The PDK used here is ASAP7 with modified .lib files: the timing, capacitance and power values were changed, while the .lef, .gds and wire RC files are unchanged. All results below are for the modified .lib, and differ from what the original PDK gives.

## config.mk

```make
export PLATFORM = asap7
export DESIGN_NAME = pwm_ramp_ctrl
export DESIGN_NICKNAME = d
export VERILOG_FILES = /design/src/rtl/pwm_ramp_ctrl.sv
export SDC_FILE = /design/constraint.sdc
export NUM_CORES = 1
export LEC_CHECK = 0
export ABC_CLOCK_PERIOD_IN_PS = 470
export BUFFER_PORTS_ARGS = -buffer_cell BUFx2_ASAP7_75t_R
export CORE_ASPECT_RATIO = 1.5
export CORE_MARGIN = 1
export CORE_UTILIZATION = 61
export CORNER = TC
export DETAILED_ROUTE_END_ITERATION = 8
export PLACE_DENSITY = 0.82
export SLEW_MARGIN = 20
export SYNTH_ARGS = -nofsm -noshare
export SYNTH_HDL_FRONTEND = slang
export SYNTH_SLANG_ARGS = --single-unit
export TC_NLDM_LIB_FILES = /design/modified/asap7sc7p5t_AO_RVT_TT_nldm_211120.lib /design/modified/asap7sc7p5t_INVBUF_RVT_TT_nldm_220122.lib /design/modified/asap7sc7p5t_OA_RVT_TT_nldm_211120.lib /design/modified/asap7sc7p5t_SIMPLE_RVT_TT_nldm_211120.lib /design/modified/asap7sc7p5t_SEQ_RVT_TT_nldm_220123.lib
```

## constraint.sdc

```tcl
# times in ps, capacitances in fF
create_clock -name clock -period 470 [get_ports clock]
set_clock_uncertainty 15 [all_clocks]
set_input_delay 47 -clock clock [delete_from_list [all_inputs] [get_ports clock]]
set_output_delay 47 -clock clock [all_outputs]
set_load 10 [all_outputs]
```

## src/rtl/pwm_ramp_ctrl.sv

```systemverilog
// Multi-channel PWM duty controller: accepts duty commands over valid/ready and
// ramps or jumps each channel's duty, updating only on PWM frame boundaries.
module pwm_ramp_ctrl #(
   parameter int unsigned WIDTH    = 4,
   parameter int unsigned CHANNELS = 4,
   parameter int unsigned CH_BITS  = 2,
   parameter int unsigned RAMP_DIV = 16
) (
   input  logic                      clock,
   input  logic                      reset,
   input  logic                      cmd_valid,
   output logic                      cmd_ready,
   input  logic [CH_BITS-1:0]        cmd_channel,
   input  logic [WIDTH-1:0]          cmd_target,
   input  logic                      cmd_immediate,
   output logic [CHANNELS*WIDTH-1:0] value_bus,
   output logic [CHANNELS-1:0]       busy,
   output logic                      frame_start
);

   localparam int unsigned PRE_W = (RAMP_DIV > 1) ? $clog2(RAMP_DIV) : 1;
   localparam logic [PRE_W-1:0] PRE_LAST = PRE_W'(RAMP_DIV - 1);
   localparam logic [WIDTH-1:0] FRAME_PRE_LAST = {{(WIDTH-1){1'b1}}, 1'b0};

   typedef struct packed {
      logic [CH_BITS-1:0] ch;
      logic [WIDTH-1:0]   tgt;
      logic               imm;
   } cmd_t;

   logic [WIDTH-1:0]    frame_cnt;
   logic [PRE_W-1:0]    pre_cnt;
   logic                pend_valid;
   logic                pend_valid_n;
   cmd_t                pend;
   logic                step;
   logic                transfer;
   logic [WIDTH-1:0]    cur   [CHANNELS];
   logic [WIDTH-1:0]    tgt   [CHANNELS];
   logic [WIDTH-1:0]    cur_n [CHANNELS];
   logic [WIDTH-1:0]    tgt_n [CHANNELS];
   logic [CHANNELS-1:0] busy_n;

   // frame_start is registered one cycle early so it is high while the counter is at its last value
   assign step     = frame_start && (pre_cnt == PRE_LAST);
   assign transfer = cmd_valid && cmd_ready;

   // A transfer on a boundary edge wins: the old (empty) pending slot is what gets applied
   always_comb begin
      pend_valid_n = pend_valid;
      if (transfer) begin
         pend_valid_n = 1'b1;
      end else if (frame_start) begin
         pend_valid_n = 1'b0;
      end
   end

   // Per-channel next duty: a command on this boundary overrides the ramp step for its channel
   always_comb begin
      busy_n = '0;
      for (int unsigned i = 0; i < CHANNELS; i++) begin
         cur_n[i] = cur[i];
         tgt_n[i] = tgt[i];
         if (frame_start && pend_valid && (pend.ch == CH_BITS'(i))) begin
            tgt_n[i] = pend.tgt;
            if (pend.imm) begin
               cur_n[i] = pend.tgt;
            end
         end else if (step) begin
            if (cur[i] < tgt[i]) begin
               cur_n[i] = cur[i] + WIDTH'(1);
            end else if (cur[i] > tgt[i]) begin
               cur_n[i] = cur[i] - WIDTH'(1);
            end
         end
         busy_n[i] = (cur_n[i] != tgt_n[i]);
      end
   end

   always_ff @(posedge clock or posedge reset) begin
      if (reset) begin
         frame_cnt   <= '0;
         frame_start <= 1'b0;
         pre_cnt     <= '0;
         pend_valid  <= 1'b0;
         pend        <= '0;
         cmd_ready   <= 1'b0;
         busy        <= '0;
         for (int unsigned i = 0; i < CHANNELS; i++) begin
            cur[i] <= '0;
            tgt[i] <= '0;
         end
      end else begin
         frame_cnt   <= frame_cnt + WIDTH'(1);
         frame_start <= (frame_cnt == FRAME_PRE_LAST);
         if (frame_start) begin
            pre_cnt <= (pre_cnt == PRE_LAST) ? '0 : pre_cnt + PRE_W'(1);
         end
         pend_valid <= pend_valid_n;
         cmd_ready  <= !pend_valid_n;
         if (transfer) begin
            pend.ch  <= cmd_channel;
            pend.tgt <= cmd_target;
            pend.imm <= cmd_immediate;
         end
         cur  <= cur_n;
         tgt  <= tgt_n;
         busy <= busy_n;
      end
   end

   for (genvar g = 0; g < CHANNELS; g++) begin : g_pack
      assign value_bus[g*WIDTH +: WIDTH] = cur[g];
   end

endmodule

```

## asap7_excerpts/config.mk

```make
# Excerpt of asap7/config.mk
# The design's config.mk overrides what is set with ?=.
export DONT_USE_CELLS          = *x1p*_ASAP7* *xp*_ASAP7*
export DONT_USE_CELLS          += SDF* ICG*
export PLACE_DENSITY ?= 0.60
export MIN_ROUTING_LAYER       ?= M2
export MIN_CLK_ROUTING_LAYER   ?= M4
export MAX_ROUTING_LAYER       ?= M7
```

## asap7_excerpts/tech.lef

```lef
# Excerpt of asap7/lef/asap7_tech_1x_201209.lef
LAYER M2
  TYPE ROUTING ;
  DIRECTION HORIZONTAL ;
  WIDTH 0.018 ;
  PITCH 0.045 0.036 ;
END M2
LAYER M3
  TYPE ROUTING ;
  DIRECTION VERTICAL ;
  PITCH 0.036 ;
  WIDTH 0.018 ;
END M3
LAYER M4
  TYPE ROUTING ;
  DIRECTION HORIZONTAL ;
  PITCH 0.048 ;
  WIDTH 0.024 ;
END M4
LAYER M5
  TYPE ROUTING ;
  DIRECTION VERTICAL ;
  PITCH 0.048 ;
  WIDTH 0.024 ;
END M5
LAYER M6
  TYPE ROUTING ;
  DIRECTION HORIZONTAL ;
  PITCH 0.064 ;
  WIDTH 0.032 ;
END M6
LAYER M7
  TYPE ROUTING ;
  DIRECTION VERTICAL ;
  PITCH 0.064 ;
  WIDTH 0.032 ;
  TYPE ROUTING ;
  DIRECTION VERTICAL ;
END M7
# Excerpt of asap7/lef/asap7sc7p5t_28_R_1x_220121a.lef
SITE asap7sc7p5t
  CLASS CORE ;
  SIZE 0.054 BY 0.270 ;
END asap7sc7p5t
```

## asap7_excerpts/setRC.tcl

```tcl
# Excerpt of asap7/setRC.tcl
# kohm/um and fF/um, for estimates until the routed wires are extracted.
set_layer_rc -layer M2 -resistance 4.62311E-02 -capacitance 1.84542E-01
set_layer_rc -layer M3 -resistance 3.63251E-02 -capacitance 1.53955E-01
set_layer_rc -layer M4 -resistance 2.03083E-02 -capacitance 1.89434E-01
set_layer_rc -layer M5 -resistance 1.93005E-02 -capacitance 1.71593E-01
set_layer_rc -layer M6 -resistance 1.18619E-02 -capacitance 1.76146E-01
set_layer_rc -layer M7 -resistance 1.25311E-02 -capacitance 1.47030E-01
set_wire_rc -signal -resistance 3.23151E-02 -capacitance 1.73323E-01
set_wire_rc -clock -resistance 5.13971E-02 -capacitance 1.44549E-01
```

## asap7_excerpts/modified/cells.lib

```liberty
/* modified .lib (not the original values) */
/* An excerpt, not the whole library; the values are the modified ones that the flow read. Cells:
   for some kinds of gate, the type with the most instances after synthesis of run 1. It also covers
   part of the worst setup path after layout of run 1. Delay tables are given for some arcs of that
   path, cut to the rows and columns near its slews and loads. Of an arc's conditions, only those
   that set its delay on the path are kept. Further tables are examples, with their first few index
   points only. All files have the units and conditions of the first. Everything else is left out.
   */
/* /design/modified/asap7sc7p5t_AO_RVT_TT_nldm_211120.lib (modified) */
library (asap7sc7p5t_AO_RVT_TT_nldm_211120) {
  delay_model : table_lookup;
  capacitive_load_unit (1,ff);
  leakage_power_unit : "1pW";
  time_unit : "1ps";
  voltage_unit : "1V";
  nom_voltage : 0.7;
  lu_table_template (delay_template_7x7_x1) {
    variable_1 : input_net_transition;
    variable_2 : total_output_net_capacitance;
  }
  cell (AO21x1_ASAP7_75t_R) {
    area : 0.08748;
    leakage_power () {
      value : 77.6531;
    }
    pin (Y) {
      direction : output;
      function : "(A1 * A2) + (B)";
      timing () {
        related_pin : "A2";
        timing_sense : positive_unate;
        timing_type : combinational;
        cell_fall (delay_template_7x7_x1) {
          index_1 ("5, 10");
          index_2 ("0.72, 1.44, 2.88");
          values ( \
            "23.0571, 26.7373, 33.1179", \
            "24.7915, 28.476, 34.7297" \
          );
        }
      }
    }
    pin (A1) {
      direction : input;
      capacitance : 0.522663;
      rise_capacitance : 0.522663;
      fall_capacitance : 0.51463;
    }
    pin (A2) {
      direction : input;
      capacitance : 0.535819;
      rise_capacitance : 0.535819;
      fall_capacitance : 0.535433;
    }
    pin (B) {
      direction : input;
      capacitance : 0.536493;
      rise_capacitance : 0.530639;
      fall_capacitance : 0.536493;
    }
  }
}
/* /design/modified/asap7sc7p5t_INVBUF_RVT_TT_nldm_220122.lib (modified) */
library (asap7sc7p5t_INVBUF_RVT_TT_nldm_211120) {
  lu_table_template (delay_template_7x7_x1) {
    variable_1 : input_net_transition;
    variable_2 : total_output_net_capacitance;
  }
  power_lut_template (power_template_7x7_x1) {
    variable_1 : input_transition_time;
    variable_2 : total_output_net_capacitance;
  }
  cell (BUFx2_ASAP7_75t_R) {
    area : 0.0729;
    leakage_power () {
      value : 111.869;
    }
    pin (Y) {
      direction : output;
      function : "A";
      timing () {
        related_pin : "A";
        timing_sense : positive_unate;
        timing_type : combinational;
        cell_rise (delay_template_7x7_x1) {
          index_1 ("5, 10, 20");
          index_2 ("1.44, 2.88");
          values ( \
            "13.3685, 15.9859", \
            "14.7718, 17.3342", \
            "17.322, 19.9017" \
          );
        }
      }
      internal_power () {
        related_pin : "A";
        rise_power (power_template_7x7_x1) {
          index_1 ("5, 10, 20");
          index_2 ("1.44, 2.88");
          values ( \
            "0.154676, 0.162073", \
            "0.151432, 0.158214", \
            "0.144679, 0.149009" \
          );
        }
      }
    }
    pin (A) {
      direction : input;
      capacitance : 0.45948;
      rise_capacitance : 0.45948;
      fall_capacitance : 0.459438;
    }
  }
  cell (INVx1_ASAP7_75t_R) {
    area : 0.04374;
    leakage_power () {
      value : 19.9519;
    }
    pin (Y) {
      direction : output;
      function : "!A";
      timing () {
        related_pin : "A";
        timing_sense : negative_unate;
        timing_type : combinational;
        cell_fall (delay_template_7x7_x1) {
          index_1 ("10, 20");
          index_2 ("0.72, 1.44, 2.88");
          values ( \
            "7.71302, 10.1596, 14.8368", \
            "10.1061, 13.3743, 18.4017" \
          );
        }
      }
    }
    pin (A) {
      direction : input;
      capacitance : 0.564134;
      rise_capacitance : 0.564134;
      fall_capacitance : 0.563879;
    }
  }
}
/* /design/modified/asap7sc7p5t_OA_RVT_TT_nldm_211120.lib (modified) */
library (asap7sc7p5t_OA_RVT_TT_nldm_211120) {
  lu_table_template (delay_template_7x7_x1) {
    variable_1 : input_net_transition;
    variable_2 : total_output_net_capacitance;
  }
  cell (OA21x2_ASAP7_75t_R) {
    area : 0.10206;
    leakage_power () {
      value : 92.4674;
    }
    pin (Y) {
      direction : output;
      function : "(A1 * B) + (A2 * B)";
      timing () {
        related_pin : "A1";
        timing_sense : positive_unate;
        timing_type : combinational;
        cell_rise (delay_template_7x7_x1) {
          index_1 ("5, 10");
          index_2 ("1.44, 2.88, 5.76");
          values ( \
            "17.0383, 20.0173, 25.1878", \
            "18.2668, 21.2438, 26.4079" \
          );
        }
      }
    }
    pin (A1) {
      direction : input;
      capacitance : 0.410466;
      rise_capacitance : 0.404887;
      fall_capacitance : 0.410466;
    }
    pin (A2) {
      direction : input;
      capacitance : 0.432819;
      rise_capacitance : 0.432104;
      fall_capacitance : 0.432819;
    }
    pin (B) {
      direction : input;
      capacitance : 0.423764;
      rise_capacitance : 0.423764;
      fall_capacitance : 0.418182;
    }
  }
}
/* /design/modified/asap7sc7p5t_SIMPLE_RVT_TT_nldm_211120.lib (modified) */
library (asap7sc7p5t_SIMPLE_RVT_TT_nldm_211120) {
  lu_table_template (delay_template_7x7_x1) {
    variable_1 : input_net_transition;
    variable_2 : total_output_net_capacitance;
  }
  power_lut_template (power_template_7x7_x1) {
    variable_1 : input_transition_time;
    variable_2 : total_output_net_capacitance;
  }
  cell (AND2x2_ASAP7_75t_R) {
    area : 0.08748;
    leakage_power () {
      value : 85.378;
    }
    pin (Y) {
      direction : output;
      function : "(A * B)";
    }
    pin (A) {
      direction : input;
      capacitance : 0.454326;
      rise_capacitance : 0.454326;
      fall_capacitance : 0.441897;
    }
    pin (B) {
      direction : input;
      capacitance : 0.494743;
      rise_capacitance : 0.494463;
      fall_capacitance : 0.494743;
    }
  }
  cell (AND2x4_ASAP7_75t_R) {
    area : 0.1458;
    pin (Y) {
      direction : output;
      function : "(A * B)";
      timing () {
        related_pin : "A";
        timing_sense : positive_unate;
        timing_type : combinational;
        cell_rise (delay_template_7x7_x1) {
          index_1 ("40, 80, 160, 320");
          index_2 ("2.88, 5.76, 11.52");
          values ( \
            "23.1202, 26.3752, 31.9596", \
            "27.8652, 31.1663, 36.8489", \
            "33.984, 37.4626, 43.2295", \
            "41.1968, 45.1594, 51.1916" \
          );
        }
      }
    }
    pin (A) {
      direction : input;
      capacitance : 0.961451;
      rise_capacitance : 0.961451;
      fall_capacitance : 0.940132;
    }
    pin (B) {
      direction : input;
      capacitance : 0.927232;
      rise_capacitance : 0.926323;
      fall_capacitance : 0.927232;
    }
  }
  cell (NAND2x1_ASAP7_75t_R) {
    area : 0.08748;
    leakage_power () {
      value : 64.7772;
    }
    pin (Y) {
      direction : output;
      function : "(!A) + (!B)";
      timing () {
        related_pin : "A";
        timing_sense : negative_unate;
        timing_type : combinational;
        cell_rise (delay_template_7x7_x1) {
          index_1 ("5, 10, 20");
          index_2 ("0.72, 1.44");
          values ( \
            "12.245, 15.7427", \
            "14.2691, 17.8817", \
            "18.5858, 22.1303" \
          );
        }
      }
    }
    pin (A) {
      direction : input;
      capacitance : 0.792146;
      rise_capacitance : 0.792146;
      fall_capacitance : 0.763177;
    }
    pin (B) {
      direction : input;
      capacitance : 0.792265;
      rise_capacitance : 0.791074;
      fall_capacitance : 0.792265;
    }
  }
  cell (NOR2x1_ASAP7_75t_R) {
    area : 0.08748;
    leakage_power () {
      value : 37.7489;
    }
    pin (Y) {
      direction : output;
      function : "(!A * !B)";
    }
    pin (A) {
      direction : input;
      capacitance : 1.08147;
      rise_capacitance : 1.04084;
      fall_capacitance : 1.08147;
    }
    pin (B) {
      direction : input;
      capacitance : 1.09855;
      rise_capacitance : 1.09855;
      fall_capacitance : 1.09589;
    }
  }
  cell (NOR2x2_ASAP7_75t_R) {
    area : 0.1458;
    pin (Y) {
      direction : output;
      function : "(!A * !B)";
      timing () {
        related_pin : "B";
        timing_sense : negative_unate;
        timing_type : combinational;
        cell_rise (delay_template_7x7_x1) {
          index_1 ("20, 40, 80");
          index_2 ("5.76, 11.52, 23.04, 46.08");
          values ( \
            "23.7486, 36.1416, 60.6329, 109.534", \
            "30.4644, 43.2049, 67.777, 116.909", \
            "39.969, 56.7253, 82.832, 131.808" \
          );
        }
      }
    }
    pin (A) {
      direction : input;
      capacitance : 2.08525;
      rise_capacitance : 2.01165;
      fall_capacitance : 2.08525;
    }
    pin (B) {
      direction : input;
      capacitance : 2.2149;
      rise_capacitance : 2.2149;
      fall_capacitance : 2.207;
    }
  }
  cell (OR3x1_ASAP7_75t_R) {
    area : 0.08748;
    leakage_power () {
      value : 73.102;
    }
    pin (Y) {
      direction : output;
      function : "(A) + (B) + (C)";
    }
    pin (A) {
      direction : input;
      capacitance : 0.461377;
      rise_capacitance : 0.461377;
      fall_capacitance : 0.459741;
    }
    pin (B) {
      direction : input;
      capacitance : 0.431388;
      rise_capacitance : 0.42256;
      fall_capacitance : 0.431388;
    }
    pin (C) {
      direction : input;
      capacitance : 0.431611;
      rise_capacitance : 0.421959;
      fall_capacitance : 0.431611;
    }
  }
  cell (OR5x1_ASAP7_75t_R) {
    area : 0.11664;
    pin (Y) {
      direction : output;
      function : "(A) + (B) + (C) + (D) + (E)";
      timing () {
        related_pin : "C";
        timing_sense : positive_unate;
        timing_type : combinational;
        cell_fall (delay_template_7x7_x1) {
          index_1 ("5, 10, 20");
          index_2 ("0.72, 1.44");
          values ( \
            "37.8706, 41.8661", \
            "38.8359, 42.8159", \
            "40.6224, 44.6149" \
          );
        }
      }
    }
    pin (A) {
      direction : input;
      capacitance : 0.402996;
      rise_capacitance : 0.402996;
      fall_capacitance : 0.401932;
    }
    pin (B) {
      direction : input;
      capacitance : 0.36634;
      rise_capacitance : 0.357362;
      fall_capacitance : 0.36634;
    }
    pin (C) {
      direction : input;
      capacitance : 0.365045;
      rise_capacitance : 0.355809;
      fall_capacitance : 0.365045;
    }
    pin (D) {
      direction : input;
      capacitance : 0.365536;
      rise_capacitance : 0.356492;
      fall_capacitance : 0.365536;
    }
    pin (E) {
      direction : input;
      capacitance : 0.394636;
      rise_capacitance : 0.384937;
      fall_capacitance : 0.394636;
    }
  }
  cell (TIEHIx1_ASAP7_75t_R) {
    area : 0.04374;
    leakage_power () {
      value : 0.341965;
    }
    pin (H) {
      direction : output;
      function : "1";
    }
  }
  cell (XOR2x2_ASAP7_75t_R) {
    area : 0.16038;
    leakage_power () {
      value : 177.078;
    }
    pin (Y) {
      direction : output;
      function : "(A * !B) + (!A * B)";
      timing () {
        related_pin : "B";
        timing_sense : positive_unate;
        timing_type : combinational;
        when : "!A";
        cell_fall (delay_template_7x7_x1) {
          index_1 ("5, 10, 20");
          index_2 ("1.44, 2.88");
          values ( \
            "17.1056, 19.4618", \
            "17.9732, 20.3239", \
            "19.6955, 22.0482" \
          );
        }
      }
      internal_power () {
        related_pin : "B";
        when : "!A";
        rise_power (power_template_7x7_x1) {
          index_1 ("5, 10");
          index_2 ("1.44, 2.88, 5.76");
          values ( \
            "0.144583, 0.149105, 0.154885", \
            "0.142537, 0.147308, 0.153169" \
          );
        }
      }
    }
    pin (A) {
      direction : input;
      capacitance : 0.79192;
      rise_capacitance : 0.721666;
      fall_capacitance : 0.79192;
    }
    pin (B) {
      direction : input;
      capacitance : 0.835947;
      rise_capacitance : 0.835947;
      fall_capacitance : 0.82933;
    }
  }
}
/* /design/modified/asap7sc7p5t_SEQ_RVT_TT_nldm_220123.lib (modified) */
library (asap7sc7p5t_SEQ_RVT_TT_nldm_220123) {
  lu_table_template (delay_template_7x7) {
    variable_1 : input_net_transition;
    variable_2 : total_output_net_capacitance;
  }
  power_lut_template (passive_power_template_7x1) {
    variable_1 : input_transition_time;
  }
  cell (DFFASRHQNx1_ASAP7_75t_R) {
    area : 0.37908;
    leakage_power () {
      value : 204.874;
    }
    pin (QN) {
      direction : output;
      function : "IQN";
      timing () {
        related_pin : "CLK";
        timing_sense : non_unate;
        timing_type : rising_edge;
        cell_fall (delay_template_7x7) {
          index_1 ("10, 20, 40");
          index_2 ("2.88, 5.76");
          values ( \
            "78.5978, 93.9069", \
            "82.4291, 97.741", \
            "88.8902, 104.207" \
          );
        }
      }
    }
    pin (CLK) {
      direction : input;
      capacitance : 0.393464;
      rise_capacitance : 0.393464;
      fall_capacitance : 0.391932;
      internal_power () {
        when : "(!D * !RESETN * !SETN * !QN)";
        rise_power (passive_power_template_7x1) {
          index_1 ("5, 10, 20");
          values ( \
            "0.349788, 0.345981, 0.339589" \
          );
        }
      }
    }
    pin (D) {
      direction : input;
      capacitance : 0.477427;
      rise_capacitance : 0.477427;
      fall_capacitance : 0.474942;
    }
    pin (RESETN) {
      direction : input;
      capacitance : 0.628821;
      rise_capacitance : 0.628821;
      fall_capacitance : 0.626725;
    }
    pin (SETN) {
      direction : input;
      capacitance : 0.917532;
      rise_capacitance : 0.915654;
      fall_capacitance : 0.917532;
    }
    ff (IQN,IQNN) {
      clear : "!SETN";
      clocked_on : "CLK";
      next_state : "!D";
      preset : "!RESETN";
    }
  }
}
```

(results with the modified .lib)
# After elaboration in Yosys (flattened, before gate mapping)
# Index checks and enable logic that the tools add are counted.
word_totals:
  out_inout_bits: 22
  ff_bits: 54
  elab_cells: 80
  inputBits: 10
op_classes:
  n_eq_ne: 9
  reduce_logical: 9
  n_addsub: 10
  muxes: 27
  magnitude_cmp: 8
ops:
  columns: ["operator", "n"]
  rows:
  - ["2-to-1 mux 4 bit", 25]
  - ["adder 4 x 1 -> 4 bit, second input constant", 6]
  - ["> comparator 4 bit", 4]
  - ["less-than comparator 4 bit", 4]
  - ["inequality test 4 bit", 4]
  - ["subtractor 4 x 1 -> 4 bit, second input constant", 4]
  - ["equality test 4 bit, second input constant", 2]
  - ["logical AND 1 bit", 7]
  - ["equality test 2 bit, second input constant", 2]
  - ["equality test 2 x 1 -> 1 bit, second input constant", 1]
  - ["zero test 2 bit", 1]
  - ["2-to-1 mux 1 bit", 2]
  - ["zero test 1 bit", 1]

# Longest topological paths before layout
# Gate-level depths: netlist of run 1.
logic_depth:
  word_depth: 6
  mapped_depth: 12

# Least setup slack after synthesis of run 1
# OpenSTA, ideal clock, no wires.
synth_timing:
  kind: "register -> register"
  startpoint: "reg cur, in the netlist value_bus[6]"
  endpoint: "reg busy[1]"
  required_time_ps: 446.7
  stages_incl_launch_ff: 9
  arrival_time_ps: 359.7
  setup_time_ps: 8.3
  path_slack_ps: 87.0
  cell_sequence: "DFFASRHQNx1 INVx1 AO22x1 OA211x2 AO22x1 AO21x1 AND4x1 OR5x1 BUFx3"
synth_via:
  elab_chain_cells: 6
  word_cells_on_any_way: 10
synth_rtl:
  columns: ["element", "line_no", "rtl"]
  rows:
  - ["start: declaration", "38", "logic [WIDTH-1:0] cur [CHANNELS];"]
  - ["start signal: assignment", "106", "cur <= cur_n;"]
  - ["subtractor 4 x 1 -> 4 bit or > comparator 4 bit (tied branches)", "73, 72", null]
  - ["2-to-1 mux 4 bit", "72", "end else if (cur[i] > tgt[i]) begin"]
  - ["2-to-1 mux 4 bit", "70", "if (cur[i] < tgt[i]) begin"]
  - ["2-to-1 mux 4 bit", "69", "end else if (step) begin"]
  - ["2-to-1 mux 4 bit *", "64", "if (frame_start && pend_valid && (pend.ch == CH_BITS'(i))) begin"]
  - ["inequality test 4 bit *", "76", "busy_n[i] = (cur_n[i] != tgt_n[i]);"]
  - ["via busy_n[1]", "42", "logic [CHANNELS-1:0] busy_n;"]
  - ["end signal: assignment", "108", "busy <= busy_n;"]
  - ["end: declaration", "17", "output logic [CHANNELS-1:0] busy,"]
# Mark *: on every way through the listed nets, which the timed path passes. The rest lies on a longest branch.
# A chain may end at the register's enable or synchronous reset.

# Final worst setup path of run 1
layout_timing:
  startpoint: "reg frame_start"
  endpoint: "reg busy[1]"
layout_via:
  elab_chain_cells: 4
  word_cells_on_any_way: 7
layout_rtl:
  columns: ["element", "line_no", "rtl"]
  rows:
  - ["start: declaration", "18", "output logic frame_start"]
  - ["start signal: assignment", "95", "frame_start <= (frame_cnt == FRAME_PRE_LAST);"]
  - ["logical AND 1 bit, on equally long branches", "45, 64", null]
  - ["2-to-1 mux 4 bit or logical AND 1 bit (tied branches)", "69, 64", null]
  - ["2-to-1 mux 4 bit", "64", null]
  - ["inequality test 4 bit *", "76", null]
# Mark *: on every way between the ends. The rest lies on a longest branch, timed or not.

# Use of the excerpt's cells after synthesis of run 1
synth_cells_by_type:
  columns: ["cell", "n", "total_area_um2"]
  rows:
  - ["DFFASRHQNx1", 54, 20.470]
  - ["INVx1", 46, 2.012]
  - ["BUFx2", 43, 3.135]
  - ["XOR2x2", 31, 4.972]
  - ["OA21x2", 27, 2.756]
  - ["AND2x2", 27, 2.362]
  - ["NAND2x1", 24, 2.100]
  - ["AO21x1", 18, 1.575]
  - ["OR3x1", 16, 1.400]
  - ["NOR2x1", 11, 0.962]
  - ["OR5x1", 4, 0.467]
  - ["AND2x4", 1, 0.146]
  - ["NOR2x2", 1, 0.146]
  - ["TIEHIx1", 1, 0.044]
  - ["other types (27)", 149, 18.560]
  - ["all cells", 453, 61.105]

# Worst setup path after layout of run 1, arc by arc
# Extracted parasitics: loads include the wires, and delays are computed at the effective capacitance, not at the whole load.
layout_path_start:
  kind: "register -> register"
  launch_clk_at_ps: 43.3
layout_arcs:
  columns: ["cell", "pins", "edges", "input_wire_delay_ps", "input_slew_ps", "load_fF", "arc_delay_ps"]
  rows:
  - ["DFFASRHQNx1", "CLK->QN", "rise->fall", 0.0, 20.1, 5.66, 97.0]
  - ["OR4x1", "B->Y", "fall->fall", 0.4, 65.2, 3.71, 53.4]
  - ["NOR2x2", "B->Y", "fall->rise", 0.3, 32.1, 16.67, 49.2]
  - ["AND2x4", "A->Y", "rise->rise", 5.7, 93.6, 4.65, 30.7]
  - ["INVx1", "A->Y", "rise->fall", 0.3, 15.5, 0.66, 8.8]
  - ["AO21x1", "A2->Y", "fall->fall", 0.1, 8.7, 0.62, 23.8]
  - ["AO222x2", "C1->Y", "fall->fall", 0.0, 11.4, 1.43, 50.3]
  - ["XOR2x2", "B->Y", "fall->fall", 0.1, 18.9, 0.60, 18.1]
  - ["OR5x1", "C->Y", "fall->fall", 0.1, 5.8, 0.52, 36.9]
layout_capture:
  arrival_time_ps: 418.4
  required_time_ps: 495.2
  path_slack_ps: 76.8

(results with the modified .lib)
==> out/results.txt, run 1 <==
I/O Pins: 32
Overall routing resource usage: 0.101
Pin count of the biggest net entering global routing: 55
Via Count: 4,285
P&R area growth vs syn: 8.02%
First-pass GRT wire length: 1910 um
GR Util M3: 0.231
WS Path Type: reg -> reg
DRT Pass-1 Iters: 4
Post-synthesis cell type count: 41
Largest family of logic cells by synthesized area: compound AO/OA/AOI/OAI gates
Ys Warns: 1
Worst vdd ir: 2.92 mV
DRT Wirelength: 1180 um
Slew @ Worst Pin: 209 ps
R2R depth: 8
Arr. time, crit path: 418 ps
Setup TNS: 0 ps
Wire per inst: 1.99 um
Ant diodes: 0
Final Cycle Share: 0.837
Gpl congestion: 0.575
Finished Layout Cells: 593
Number of global-route vias before repair: 3,942
Slew headroom: 0.347
Root Buffer: BUFx4
Hold Path Class: in -> reg
Power per standard cell area: 12,000 nW/um^2
GRT Residual Overflow: 0
Simple-gate share of the synthesized area: 0.230
RSZ-0062 raised after global routing: no
R2r endpoint: busy[1]
M4 Resource Use GR: 0.0187
Max frequency: 2540 MHz
Setup crit start: frame_start
Leak: 30.8 nW
Final nets: 512
Post-route setup slack: 76.8 ps
Slew Viols, Final: 0
Mapped Area: 61.1 sq um
Synthesized instance count: 453
CTS tree: done
Initial Util: 0.621
# rows: 45
Setup violators final: 0
Max Buffers Root-to-Sink: 2
Via density: 7.23
Post-CTS Setup Bufs: 0
Iter 0 DRT Violations: 111
Final Hold Viols: 0
IO Port Bufs: 31
FF-to-FF Start: frame_start
Asr flop ratio synth: 1.00
Setup crit end kind: flop
Hold path start: cmd_target[2]
Die H: 14.3 um
Cts hold-fix bufs: 7
Most frequent cells in the layout: DFFASRHQNx1, TIEHIx1, INVx1
Power Total: 0.000793 W
Top Usage Layer GRT: M3
Post-synthesis adder-cell area fraction: 0
DP HPWL: 889 um
Hold Slack: 10.5 ps
Critical path endpoint: busy[1]
Sequential share of the synthesized area: 0.335
Post-Place Worst Slack: 80.3 ps
Die width: 10.2 um
Synth top area cells: DFFASRHQNx1, XOR2x2, BUFx2
CORE AREA: 98.4 sq um
Filler cells: 503
Clock sinks: 54
Synth Register Bits: 54
Dominant cell type by area after synthesis: DFFASRHQNx1
Startpoint Class: flop
Routed Antenna Nets: 0
Total CTS buffers: 5
Clk slew on worst S/H paths: 22 ps
Reg2reg setup slack: 77 ps
Critical Path RT: 495 ps
GR Util M2: 0.216
H-tree Lvls: 2
Status: finished, final reports clean
Minimum clock period: 393 ps
Complex-gate fraction of the synthesized area: 0.237
Die ar.: 145 sq um
Post-synth top flop: DFFASRHQNx1
Post-CTS resize count: 0
Syn avg cell area: 0.135 sq um
Placed insts: 578
Sequential Area: 20.5 sq um
Synth top area share: 0.335
Multi-input logic area: 34.3 sq um
Worst-skew pair later-pin latency: 45 ps
Xor/xnor cell area share of the yosys netlist: 0.0945
DRC viols: 0
Share of cells above drive strength 1: 0.358
Max Cap Violations: 0
Worst Path Max Fanout: 23
per-stage QoR:
step	utilization	cell area, sq um
2_1_floorplan	-	63.4
3_3_place_gp	0.656	64.5
3_5_place_dp	0.656	64.5
4_1_cts	0.671	66.0
5_1_grt	0.671	66.0
6_report	0.671	66.0
cells by family (layout without fill, tap and decap cells):
kind of cell    Yosys count  count (layout)
compound gates          114             114
simple gates            146             146
buf+inv                 102              99
flops                    54              54
xor+xnor                 36              36
other cells               1              54
routing by layer:
layer,vias up,routed length [um],share of wire
M3,287,672,0.57
M2,2369,394,0.33
M4,29,93,0.079
M1,1600,-,-
M6,0,0,0
M5,0,24,0.020
M7,-,0,0
final cells by class:
class                   instances  share of cell area
well taps                      90              0.0398
tie cells                      54              0.0358
repair buffers                 40              0.0446
flip-flops and latches         54               0.310
multi-input cells             296               0.520
clock inverters                 1             0.00110
inverters                      51              0.0353
clock buffers                   7              0.0137
critical path, stage by stage (launching register included):
cell	delay [ps]
DFFASRHQNx1	97
OR4x1	53
NOR2x2	49
AND2x4	31
INVx1	9
AO21x1	24
AO222x2	50
XOR2x2	18
OR5x1	37
worst min path at each step:
stage / end / slack, ps / cells after the start
floorplan: frame_cnt[0] / 45 / 0
global placement: pend[1] / 50 / 2
detailed placement: frame_cnt[0] / 49 / 0
CTS: pend[5] / 11 / 3
global route: pend[4] / 9 / 3
finish: pend[3] / 10 / 3
power by group:
group / switching [W] / internal (W)
sequential: 0.0000630 / 0.000235
clock: 0.0000396 / 0.0000326
combinational: 0.000247 / 0.000176
total: 0.000349 / 0.000444
cell usage after synthesis, types with 11 or more instances:
cell type,n
AND2x2,27
AND3x1,22
AO21x1,18
BUFx2,43
DFFASRHQNx1,54
INVx1,46
NAND2x1,24
NOR2x1,11
OA211x2,16
OA21x2,27
OR3x1,16
OR4x1,12
XOR2x2,31
sequential cells by signal, indices dropped and copies added (netlist names):
signal,cells
value_bus,16
pre_cnt,4
pend_valid,1
frame_cnt,4
cmd_ready,1
pend,7
tgt,16
busy,4
frame_start,1
No activity file was read; power rests on OpenSTA's default activity.
==> inputs of run 2 (changes only) <==
--- a/config.mk
+++ b/config.mk
@@ -5,7 +5,7 @@
 export SDC_FILE = /design/constraint.sdc
 export NUM_CORES = 1
 export LEC_CHECK = 0
-export ABC_CLOCK_PERIOD_IN_PS = 470
+export ABC_CLOCK_PERIOD_IN_PS = 409
 export BUFFER_PORTS_ARGS = -buffer_cell BUFx2_ASAP7_75t_R
 export CORE_ASPECT_RATIO = 1.5
 export CORE_MARGIN = 1
==> constraint.sdc (replaced) <==
# times in ps, capacitances in fF
create_clock -name clock -period 409 [get_ports clock]
set_clock_uncertainty 15 [all_clocks]
set_input_delay 40.9 -clock clock [delete_from_list [all_inputs] [get_ports clock]]
set_output_delay 40.9 -clock clock [all_outputs]
set_load 10 [all_outputs]
(results with the modified .lib)
==> run 2 against run 1 <==
  * Critical path depth up 1
  * Worst hold slack worse by 5.4 ps
  * Non-clock buffer count up 13
  * Core utilization up 1.2 points
  * Cell area up 1.7%
  * Clock-buffer cell count unchanged
  * Die area unchanged
  * Sequential power up 6.7%
  * Total power up 17%
  * Largest cell class unchanged
==> out/results.txt, run 2 (synthesis gave the netlist of run 1 again) <==
Post-CTS resize count: 0 (unchanged)
DRC viols: 0 (unchanged)
First-pass GRT wire length: 1900 um (was 1910 um)
Reg2reg setup slack: 27 ps (was 77 ps)
Die H: 14.3 um (unchanged)
Via density: 7.11 (was 7.23)
Crit path cell chain: OR4x1 > NOR2x2 > BUFx3 > AND2x2 > AND3x1 > AOI211x1 > OR4x1 > XOR2x2 > OR4x1 (was OR4x1 > NOR2x2 > AND2x4 > INVx1 > AO21x1 > AO222x2 > XOR2x2 > OR5x1)
DRT Pass-1 Iters: 4 (unchanged)
Status: finished, final reports clean (unchanged)
Number of global-route vias before repair: 4,070 (was 3,942)
Die width: 10.2 um (unchanged)
Post-route setup slack: 27.2 ps (was 76.8 ps)
Filler cells: 534 (was 503)
Largest stage delay, worst path: 97 ps (about the same)
Net switching power: 0.000403 W (was 0.000349 W)
CP dominant cell by count: OR4x1
WS Path Type: reg -> reg (unchanged)
Initial Util: 0.621 (unchanged)
Via Count: 4,309 (was 4,285)
Arr. time, crit path: 407 ps (was 418 ps)
Finished Layout Cells: 606 (was 593)
Routed wl M3: 661 um (was 672 um)
Wire per inst: 1.92 um (was 1.99 um)
Slew headroom: 0.357 (was 0.347)
Most frequent cells in the layout: DFFASRHQNx1, TIEHIx1, INVx1 (unchanged)
Crit-path leading delay family: simple AND/OR/NAND/NOR gates (unchanged)
Slew Viols, Final: 0 (unchanged)
Combinational Power Share: 0.567 (was 0.533)
CORE AREA: 98.4 sq um (unchanged)
Leak: 32.3 nW (was 30.8 nW)
Power per standard cell area: 13,800 nW/um^2 (was 12,000 nW/um^2)
Worst vdd ir: 3.10 mV (was 2.92 mV)
Worst Path Max Fanout: 9 (was 23)
DP HPWL: 901 um (was 889 um)
Max Cap Violations: 0 (unchanged)
Multi-input logic area: 34.3 sq um (unchanged)
IO Port Bufs: 31 (unchanged)
Worst-skew pair later-pin latency: 45 ps (about the same)
Gpl congestion: 0.590 (was 0.575)
CTS tree: done (unchanged)
DRT M2 WL: 364 um (was 394 um)
Setup violators final: 0 (unchanged)
Final Hold Viols: 0 (unchanged)
I/O Pins: 32 (unchanged)
Clock sinks: 54 (unchanged)
Sequential Area: 20.5 sq um (unchanged)
Critical Path RT: 434 ps (was 495 ps)
Share of cells above drive strength 1: 0.374 (was 0.358)
Total CTS buffers: 5 (unchanged)
Clock power share: 0.089 (was 0.091)
Final nets: 525 (was 512)
Startpoint Class: flop (unchanged)
Post-Place Worst Slack: 32.4 ps (was 80.3 ps)
DRT Wirelength: 1160 um (was 1180 um)
P&R area growth vs syn: 9.88% (was 8.02%)
M4 wire len: 104 um (was 93 um)
Slew @ Worst Pin: 206 ps (was 209 ps)
H-tree Lvls: 2 (unchanged)
Die ar.: 145 sq um (unchanged)
Setup TNS: 0 ps (unchanged)
Ant diodes: 0 (unchanged)
RSZ-0062 raised after global routing: no (unchanged)
Root Buffer: BUFx4 (unchanged)
Iter 0 DRT Violations: 74 (was 111)
Internal: 0.000521 W (was 0.000444 W)
Pin count of the biggest net entering global routing: 55 (unchanged)
Minimum clock period: 382 ps (was 393 ps)
Hold Path Class: in -> reg (unchanged)
# rows: 45 (unchanged)
Final Cycle Share: 0.933 (was 0.837)
Setup crit end kind: flop (unchanged)
Max Buffers Root-to-Sink: 2 (unchanged)
WP buf/inv: 1 (unchanged)
Overall routing resource usage: 0.101 (about the same)
Max frequency: 2620 MHz (was 2540 MHz)
Routed Antenna Nets: 0 (unchanged)
Sequential cell fraction of total power: 0.344 (was 0.376)
GRT Residual Overflow: 0 (unchanged)
Placed insts: 591 (was 578)
Slowest-stage cell, CP: DFFASRHQNx1 (unchanged)
Net Sw Frac: 0.436 (was 0.441)
Clk slew on worst S/H paths: 21 ps (was 22 ps)
[run 2: cell types whose count changed in the layout (fill, tap and decap cells not counted), sizes merged]
cell | previous run | this run
BUF | 47 | 60
[run 2: final timing paths]
kind	from	end	depth (start not counted)
setup reg to reg	frame_start	busy[3]	9
hold reg to reg	frame_cnt[3]	frame_cnt[3]	1
setup / recovery	frame_start	busy[3]	9
hold / removal	cmd_target[0]	pend[1]	3
max in group asynchronous	reset	value_bus[5]	2
min in group asynchronous	reset	busy[0]	2
[run 2: power by group through the flow]
| stage | clock [W] | combinational [W] | sequential [W] |
|---|---|---|---|
| 2_1_floorplan | 0 | 0.000484 | 0.000308 |
| 3_3_place_gp | 0 | 0.000515 | 0.000323 |
| 3_5_place_dp | 0 | 0.000518 | 0.000324 |
| 4_1_cts | 0.0000833 | 0.000522 | 0.000318 |
| 5_1_grt | 0.0000877 | 0.000545 | 0.000322 |
| 6_report | 0.0000822 | 0.000524 | 0.000318 |
[run 2: metal layers]
metal | part of all wire | track usage | up-vias
M1 | - | - | 1626
M2 | 0.31 | 0.216 | 2380
M3 | 0.57 | 0.226 | 267
M4 | 0.090 | 0.0192 | 36
M5 | 0.026 | 0.0258 | 0
M6 | 0 | 0 | 0
M7 | 0 | 0 | -
[run 2: what timing repair did]
item | in CTS | in global routing
endpoints found under the hold margin | 7 | 0
setup endpoints to repair | 0 | 0
hold buffers | 7 | 0
setup buffers | 0 | 0
[run 2: area by class of cell]
type / instances / share of cell area
multi-input cells: 296 / 0.511
repair buffers: 53 / 0.0608
well taps: 90 / 0.0391
inverters: 51 / 0.0347
flip-flops and latches: 54 / 0.305
clock buffers: 7 / 0.0135
tie cells: 54 / 0.0352
clock inverters: 1 / 0.00109
[run 2: metrics by stage]
stage,cell area [sq um],power [W],hold slack [ps],utilization
2_1_floorplan,63.4,0.000793,43.2,-
3_3_place_gp,65.7,0.000837,43.5,0.667
3_5_place_dp,65.7,0.000842,43.5,0.667
4_1_cts,67.1,0.000923,4.53,0.682
5_1_grt,67.1,0.000955,2.36,0.682
6_report,67.1,0.000924,5.10,0.682
[run 2: worst reg2reg max path: cells and delay by family (launching register included)]
| family | cells | stage delay [ps] |
|---|---|---|
| compound gates | 1 | 20 |
| xor+xnor | 1 | 18 |
| buf+inv | 1 | 25 |
| flops | 1 | 97 |
| simple gates | 6 | 202 |
